File: config.mk
export PLATFORM = ihp-sg13g2
export DESIGN_NAME = ram_req_ctrl
export DESIGN_NICKNAME = d
export VERILOG_FILES = /design/src/rtl/mem_pkg.sv /design/src/rtl/ram_req_ctrl.sv
export SDC_FILE = /design/constraint.sdc
export NUM_CORES = 1
export LEC_CHECK = 0
export ABC_CLOCK_PERIOD_IN_PS = 1700
export BUFFER_PORTS_ARGS = -buffer_cell sg13g2_buf_2
export CAP_MARGIN = 20
export CORE_ASPECT_RATIO = 1.4
export CORE_MARGIN = 30
export CORE_UTILIZATION = 49
export DETAILED_ROUTE_END_ITERATION = 16
export GPL_ROUTABILITY_DRIVEN = 0
export PLACE_DENSITY_LB_ADDON = 0.2
export SLEW_MARGIN = 20
export SYNTH_ARGS = -nofsm -noshare
export SYNTH_HDL_FRONTEND = slang
export SYNTH_SLANG_ARGS = --single-unit
File: constraint.sdc
create_clock -name clk -period 1.7 [get_ports clk]
set_clock_uncertainty 0.15 [all_clocks]
set_input_delay 0.34 -clock clk [delete_from_list [all_inputs] [get_ports clk]]
set_output_delay 0.34 -clock clk [all_outputs]
set_load 0.01 [all_outputs]
File: src/rtl/mem_pkg.sv
// ============================================================================
// Module  : mem_pkg
// Purpose : Shared state encoding, default widths and bank-select helper for
//           the data-RAM request controllers.
// Rev     : 1.0  initial release
// ============================================================================
`default_nettype none

package mem_pkg;

    localparam int DATA_WIDTH_DEF = 16;
    localparam int ADDR_WIDTH_DEF = 10;

    localparam logic [1:0] IDLE  = 2'd0;
    localparam logic [1:0] ISSUE = 2'd1;
    localparam logic [1:0] WAIT  = 2'd2;
    localparam logic [1:0] RESP  = 2'd3;

    typedef enum logic [1:0] {
        S_IDLE  = IDLE,
        S_ISSUE = ISSUE,
        S_WAIT  = WAIT,
        S_RESP  = RESP
    } state_e;

    // The top address bit picks the bank.
    function automatic int bank_bit(input int addr_width);
        return addr_width - 1;
    endfunction

endpackage : mem_pkg

`default_nettype wire

File: src/rtl/ram_req_ctrl.sv
// ============================================================================
// Module  : ram_req_ctrl
// Purpose : Single-outstanding load/store front end for data-RAM port A, with
//           read-latency wait and bank-range error responses.
// Rev     : 1.0  initial release
// ============================================================================
`default_nettype none

module ram_req_ctrl
    import mem_pkg::*;
#(
    parameter int DATA_WIDTH = DATA_WIDTH_DEF,
    parameter int ADDR_WIDTH = ADDR_WIDTH_DEF,
    parameter int NUM_BANKS  = 1,
    parameter int RD_LATENCY = 1
) (
    input  logic                  clk,
    input  logic                  reset,
    input  logic                  req_valid,
    output logic                  req_ready,
    input  logic                  req_we,
    input  logic [ADDR_WIDTH-1:0] req_addr,
    input  logic [DATA_WIDTH-1:0] req_wdata,
    output logic                  rsp_valid,
    input  logic                  rsp_ready,
    output logic [DATA_WIDTH-1:0] rsp_rdata,
    output logic                  rsp_err,
    output logic [ADDR_WIDTH-1:0] ram_addr,
    output logic [DATA_WIDTH-1:0] ram_data,
    output logic                  ram_we,
    input  logic [DATA_WIDTH-1:0] ram_q
);

    generate
        if (!(NUM_BANKS == 1 || NUM_BANKS == 2)) begin : g_bad_num_banks
            $error("ram_req_ctrl: NUM_BANKS must be 1 or 2");
        end
        if (!(RD_LATENCY >= 1 && RD_LATENCY <= 3)) begin : g_bad_rd_latency
            $error("ram_req_ctrl: RD_LATENCY must be 1, 2 or 3");
        end
    endgenerate

    localparam int         BANK_BIT = bank_bit(ADDR_WIDTH);
    localparam logic [1:0] LAT_INIT = 2'(RD_LATENCY - 1);

    state_e                  state_q;
    logic                    req_ready_q;
    logic                    rsp_valid_q;
    logic [DATA_WIDTH-1:0]   rsp_rdata_q;
    logic                    rsp_err_q;
    logic [ADDR_WIDTH-1:0]   ram_addr_q;
    logic [DATA_WIDTH-1:0]   ram_data_q;
    logic                    ram_we_q;
    logic                    we_q;
    logic                    err_q;
    logic [1:0]              lat_cnt_q;

    logic                    accept_d;
    logic                    bank_ok_d;

    assign accept_d  = req_valid && req_ready_q && (state_q == S_IDLE);
    assign bank_ok_d = ({31'd0, req_addr[BANK_BIT]} < 32'(NUM_BANKS));

    // ram_we is decided at acceptance so the pulse lines up with ISSUE.
    always_ff @(posedge clk or posedge reset) begin
        if (reset) begin
            state_q     <= S_IDLE;
            req_ready_q <= 1'b0;
            rsp_valid_q <= 1'b0;
            rsp_rdata_q <= '0;
            rsp_err_q   <= 1'b0;
            ram_addr_q  <= '0;
            ram_data_q  <= '0;
            ram_we_q    <= 1'b0;
            we_q        <= 1'b0;
            err_q       <= 1'b0;
            lat_cnt_q   <= 2'd0;
        end else begin
            case (state_q)
                S_IDLE: begin
                    req_ready_q <= 1'b1;
                    if (accept_d) begin
                        we_q        <= req_we;
                        err_q       <= !bank_ok_d;
                        ram_addr_q  <= req_addr;
                        ram_data_q  <= req_wdata;
                        ram_we_q    <= req_we && bank_ok_d;
                        req_ready_q <= 1'b0;
                        state_q     <= S_ISSUE;
                    end
                end
                S_ISSUE: begin
                    ram_we_q <= 1'b0;
                    if (err_q || we_q) begin
                        rsp_rdata_q <= '0;
                        rsp_err_q   <= err_q;
                        rsp_valid_q <= 1'b1;
                        state_q     <= S_RESP;
                    end else begin
                        lat_cnt_q <= LAT_INIT;
                        state_q   <= S_WAIT;
                    end
                end
                S_WAIT: begin
                    if (lat_cnt_q == 2'd0) begin
                        rsp_rdata_q <= ram_q;
                        rsp_err_q   <= 1'b0;
                        rsp_valid_q <= 1'b1;
                        state_q     <= S_RESP;
                    end else begin
                        lat_cnt_q <= lat_cnt_q - 2'd1;
                    end
                end
                S_RESP: begin
                    if (rsp_ready) begin
                        rsp_valid_q <= 1'b0;
                        req_ready_q <= 1'b1;
                        state_q     <= S_IDLE;
                    end
                end
                default: begin
                    ram_we_q    <= 1'b0;
                    rsp_valid_q <= 1'b0;
                    req_ready_q <= 1'b0;
                    state_q     <= S_IDLE;
                end
            endcase
        end
    end

    assign req_ready = req_ready_q;
    assign rsp_valid = rsp_valid_q;
    assign rsp_rdata = rsp_rdata_q;
    assign rsp_err   = rsp_err_q;
    assign ram_addr  = ram_addr_q;
    assign ram_data  = ram_data_q;
    assign ram_we    = ram_we_q;

endmodule : ram_req_ctrl

`default_nettype wire

==> impl_metrics.tcl, run 1 <==
set metrics [dict create \
    fin_crit_sh_pct 77.1 \
    cp.required_ns 1.66 \
    grt_pass1_wl_um 12100 \
    synthMuxAreaShare_pct 21.0 \
    synth_top_area_share_pct 64.0 \
    initial_core_util_pct 51.0 \
    critPathArrivalTime_ns 1.27 \
    start_kind "flip-flop" \
    antenna_found_initial 0 \
    fillCellCount 371 \
    die_w_um 135 \
    dp.cells 257 \
    yosys.area_share.simple_pct 7.30 \
    hp-class "flip-flop to flip-flop" \
    clkLatencyLatePin_ns 0.23 \
    max-cap-violations 0 \
    coreArea_um2 7640 \
    syn_inst 153 \
    critPathCaptureType "flip-flop" \
    routed_wl_um 8360 \
    cts-buffers-inserted 9 \
    ir_drop_v 0.00906 \
    worstMarginPinSlew_ns 0.321 \
    yosysWarningCount 1 \
    post_drt_wl_per_cell_um 30.8 \
    cts_setup_buffers 0 \
    drtIter0Drc 51 \
    grt_pass1_vias 1625 \
    rsz0062_at_grt "false" \
    post_cts_resized 0 \
    yosysSeqAreaShare_pct 64.0 \
    path_cells "nor2_1 -> nand2_1 -> buf_4 -> mux2_1" \
    fp-row-count 27 \
    hold_viol 0 \
    ys_ff_latch 51 \
    grt_usage_pct 5.26 \
    dr_total_vias 1440 \
    yosys-top-cells-area "dfrbpq_1, mux2_1, and2_1" \
    pin_count 93 \
    grt_overflow_total 0 \
    clock_path_buffers 2 \
    antenna_cells 0 \
    dieHeight_um 166 \
    via_per_inst 5.31 \
    cts-root-buf "buf_4" \
    postCtsHoldBufs 0 \
    total_power_w 0.00411 \
    wl_metal3_um 4000 \
    fin_nets 315 \
    slew_violations 0 \
    path_class "flip-flop to flip-flop" \
    synth_compound_area_share_pct 3.67 \
    crit_fanout 8 \
    setup_viol 0 \
    synth_top_area_cell "dfrbpq_1" \
    synth_cell_types 20 \
    dp.final_hpwl_um 7110 \
    fanout_violations 0 \
    clk_pin_slew_worst_paths_ns 0.05 \
    grt_start_max_net_pins 9 \
    post_layout_nonfiller_instances 271 \
    drive_above_1_share_pct 39.1 \
    h-tree-depth 3 \
    clock-sinks 51 \
    drc 0 \
    cts_tree "done" \
    drt-metal2-wl_um 4350 \
    taps 0 \
    setup_tns_ns 0 \
    critPathSlowestCell "nand2_1" \
    ys_top_cells_by_count "dfrbpq_1, mux2_1, and2_1, buf_4" \
    synthesis.nets 200 \
    io_buffers 92 \
    synth-main-ff-cell "dfrbpq_1" \
    status "finished, final reports clean" \
    area_delta_synth_final_pct 27.3 \
    metal4WireLength_um 11 \
    synth_xor_area_share_pct 0 \
    max_stage_delay_ns 0.32 \
    p_leak_nw 202 \
    avgSynthCellArea_um2 25.5 \
    p_per_area_nw_per_um2 827 \
    yosysMostFrequentCell "dfrbpq_1" \
    die_area_um2 22400 \
    slew_headroom_pct 87.2 \
    synth_comb_area_leader "multiplexers" \
    first_pass_iters 4 \
    fin_crit_ns 1.31 \
    synth_area_um2 3900 \
    fmax_ghz 0.763 \
    postRouteAntennaNets 0 \
]
==> power by group <==
part	total [W]	internal, W	switching (W)
Combinational	0.00124	0.000722	0.000518
Sequential	0.00242	0.00225	0.000166
Clock	0.000451	0.000204	0.000247
Total	0.00411	0.00318	0.000931
==> per-layer routing <==
layer | track usage (%) | up-vias | part of all wire (%)
Metal2 | 13.0 | 633 | 52
Metal3 | 8.56 | 4 | 48
Metal1 | - | 803 | -
Metal4 | 0 | 0 | 0.13
Metal5 | 0 | - | 0
==> cells in the final DEF, fill, tap and decap left out, drive strengths merged, types with 3 or more instances in the layout <==
| cell type | netlist | final |
|---|---|---|
| inv | 4 | 9 |
| o21ai | 3 | 3 |
| mux2 | 43 | 43 |
| buf | 9 | 122 |
| nor2b | 4 | 4 |
| a21o | 3 | 3 |
| nor2 | 4 | 4 |
| dfrbpq | 51 | 51 |
| and2 | 19 | 19 |
| a21oi | 3 | 3 |
==> kinds of logic (layout without fill, tap and decap cells) <==
family,after synthesis,after routing
flops,51,51
mux,44,44
simple gates,32,32
compound gates,13,13
buf+inv,13,131
==> path summary, 6_finish.rpt <==
path | start | to | slack [ns] | cells after the start
hold reg to reg | lat_cnt_q[1] | lat_cnt_q[1] | 0.14 | 2
max in group asynchronous | reset | ram_data[11] | 0.73 | 4
setup / recovery | state_q[0] | ram_addr[3] | 0.39 | 4
setup reg to reg | state_q[0] | ram_addr[3] | 0.39 | 4
min in group asynchronous | reset | ram_addr[2] | 0.30 | 2
hold / removal | lat_cnt_q[1] | lat_cnt_q[1] | 0.14 | 2
==> flip-flops by register name (all words and copies together) (netlist names) <==
signal,flops
ram_we,1
err_q,1
rsp_valid,1
we_q,1
rsp_err,1
ram_addr,9
state_q,2
lat_cnt_q,2
req_ready,1
rsp_rdata,16
ram_data,16
==> area by class of cell <==
class,count,area [um2],share of cell area (%)
clock inverter,5,27.2,0.548
clock buffer,9,131,2.63
sequential,51,2500,50.3
timing repair buffer,113,1040,21.0
inverter,4,21.8,0.438
multi-input combinational,89,1250,25.1
==> critical path: cells and delay by family (launching register included) <==
kind / cells / cell delay [ns]
mux: 1 / 0.14
buf+inv: 1 / 0.20
simple gates: 2 / 0.47
flops: 1 / 0.24
==> through the flow <==
stage	instance area, um2	hold slack, ns	utilization (%)	worst slack [ns]
floorplan	3900	0.110	-	0.110
global placement	4810	0.126	62.9	0.327
detailed placement	4810	0.125	62.9	0.292
CTS	4970	0.135	65.0	0.390
global route	4970	0.123	65.0	0.292
finish	4970	0.136	65.0	0.390
Note: power is estimated with default switching activity, not from simulation.
==> inputs of run 2 (changes only) <==
--- a/config.mk
+++ b/config.mk
@@ -5,7 +5,7 @@
 export SDC_FILE = /design/constraint.sdc
 export NUM_CORES = 1
 export LEC_CHECK = 0
-export ABC_CLOCK_PERIOD_IN_PS = 1700
+export ABC_CLOCK_PERIOD_IN_PS = 1350
 export BUFFER_PORTS_ARGS = -buffer_cell sg13g2_buf_2
 export CAP_MARGIN = 20
 export CORE_ASPECT_RATIO = 1.4
==> constraint.sdc (replaced) <==
create_clock -name clk -period 1.35 [get_ports clk]
set_clock_uncertainty 0.15 [all_clocks]
set_input_delay 0.27 -clock clk [delete_from_list [all_inputs] [get_ports clk]]
set_output_delay 0.27 -clock clk [all_outputs]
set_load 0.01 [all_outputs]
==> impl_metrics.tcl, run 2 (synthesis results as in run 1) <==
set metrics [dict create \
    area_delta_synth_final_pct 27.1 \
    dp.final_hpwl_um 7210 \
    initial_core_util_pct 51.0 \
    clock-sinks 51 \
    cts_setup_buffers 0 \
    p_leak_nw 200 \
    grt_usage_pct 5.29 \
    routed_wl_um 8370 \
    start_kind "flip-flop" \
    slew_headroom_pct 89.5 \
    h-tree-depth 3 \
    fmax_ghz 0.815 \
    fp-row-count 27 \
    max_stage_delay_ns 0.23 \
    critPathArrivalTime_ns 1.19 \
    antenna_cells 0 \
    drt-metal2-wl_um 4310 \
    grt_overflow_total 0 \
    hold_viol 0 \
    final_area_um2 4960 \
    wl_metal3_um 4030 \
    cts_tree "done" \
    hp-class "input pin to flip-flop" \
    ff2ff_setup_slack_ns 0.12 \
    fanout_violations 0 \
    crit_start "err_q" \
    path_class "flip-flop to flip-flop" \
    grt_pass1_wl_um 12100 \
    rsz0062_at_grt "false" \
    p_per_area_nw_per_um2 1040 \
    postCtsHoldBufs 0 \
    die_area_um2 22400 \
    max-cap-violations 0 \
    power_frac_seq_pct 58.6 \
    crit_fanout 8 \
    mostFrequentLayoutCells "buf_2, dfrbpq_1, mux2_1, and2_1, buf_1" \
    die_w_um 135 \
    dieHeight_um 166 \
    internal-power_w 0.00402 \
    fin_crit_ns 1.23 \
    cp.required_ns 1.31 \
    worstMarginPinSlew_ns 0.264 \
    ir_drop_v 0.00633 \
    status "finished, final reports clean" \
    crit_family "compound AO/OA/AOI/OAI gates" \
    clkLatencyLatePin_ns 0.23 \
    drtIter0Drc 71 \
    postRouteAntennaNets 0 \
    cts-buffers-inserted 9 \
    clockPowerShare_pct 10.9 \
    cts-root-buf "buf_4" \
    switchingPower_w 0.00115 \
    pin_count 93 \
    taps 0 \
    setup_tns_ns 0 \
    path_cells "or2_1 -> a22oi_1 -> buf_4 -> mux2_1" \
    final_common_cell "buf_2" \
    critPathSlowestCell "a22oi_1" \
    drc 0 \
    setup_viol 0 \
    metal4WireLength_um 26 \
    fin_crit_sh_pct 90.9 \
    post_cts_resized 0 \
    clock_path_buffers 2 \
    pwr-share-comb_pct 30.5 \
    post_drt_wl_per_cell_um 30.6 \
    first_pass_iters 4 \
    min_from "req_wdata[15]" \
    critPathCaptureType "flip-flop" \
    switching_share_pct 22.2 \
    clk_pin_slew_worst_paths_ns 0.05 \
    drive_above_1_share_pct 39.8 \
    via_per_inst 5.34 \
    grt_pass1_vias 1661 \
    coreArea_um2 7640 \
    io_buffers 92 \
    rr_startpoint "err_q" \
    grt_start_max_net_pins 9 \
    antenna_found_initial 0 \
    slew_violations 0 \
    dr_total_vias 1464 \
    critical_path_buf_inv_count 1 \
    fin_nets 318 \
    dpl_cell_area_um2 4800 \
]
run 2: per-stage QoR:
stage	cells	worst slack [ns]	total power, W	hold slack, ns	utilization (%)
6_report	274	0.123	0.00516	0.0773	64.9
2_1_floorplan	153	0.261	0.00405	0.110	-
3_5_place_dp	260	0.0681	0.00468	0.133	62.8
5_1_grt	274	0.0448	0.00543	0.0495	64.9
3_3_place_gp	260	0.0889	0.00464	0.121	62.8
4_1_cts	274	0.104	0.00524	0.0641	64.9
run 2: layout make-up:
type	instances	area, um2
Fill cell	382	2690
Sequential cell	51	2500
Multi-Input combinational cell	89	1250
Timing Repair Buffer	116	1030
Clock buffer	9	131
Clock inverter	5	27.2
Inverter	4	23.6
run 2: routing by layer:
metal   track usage [%]  vias to the layer above  share of wire (%)
Metal1                -                      809                  -
Metal2             13.0                      649                 52
Metal3             8.64                        6                 48
Metal4                0                        0               0.31
Metal5                0                        -                  0
run 2: final timing paths:
kind,endpoint,depth (start not counted)
worst max-delay path,rsp_rdata[13],4
worst min-delay path,ram_data[15],2
worst max register to register,rsp_rdata[13],4
worst min register to register,lat_cnt_q[1],2
max in group asynchronous,ram_addr[1],4
min in group asynchronous,ram_data[12],3
run 2: power by group through the flow:
stage | Sequential [W] | Clock, W | Combinational, W
after CTS | 0.00304 | 0.000584 | 0.00161
after detailed placement | 0.00307 | 0 | 0.00161
final | 0.00303 | 0.000563 | 0.00157
after global routing | 0.00308 | 0.000638 | 0.00171
after global placement | 0.00306 | 0 | 0.00158
after floorplan | 0.00312 | 0 | 0.000932
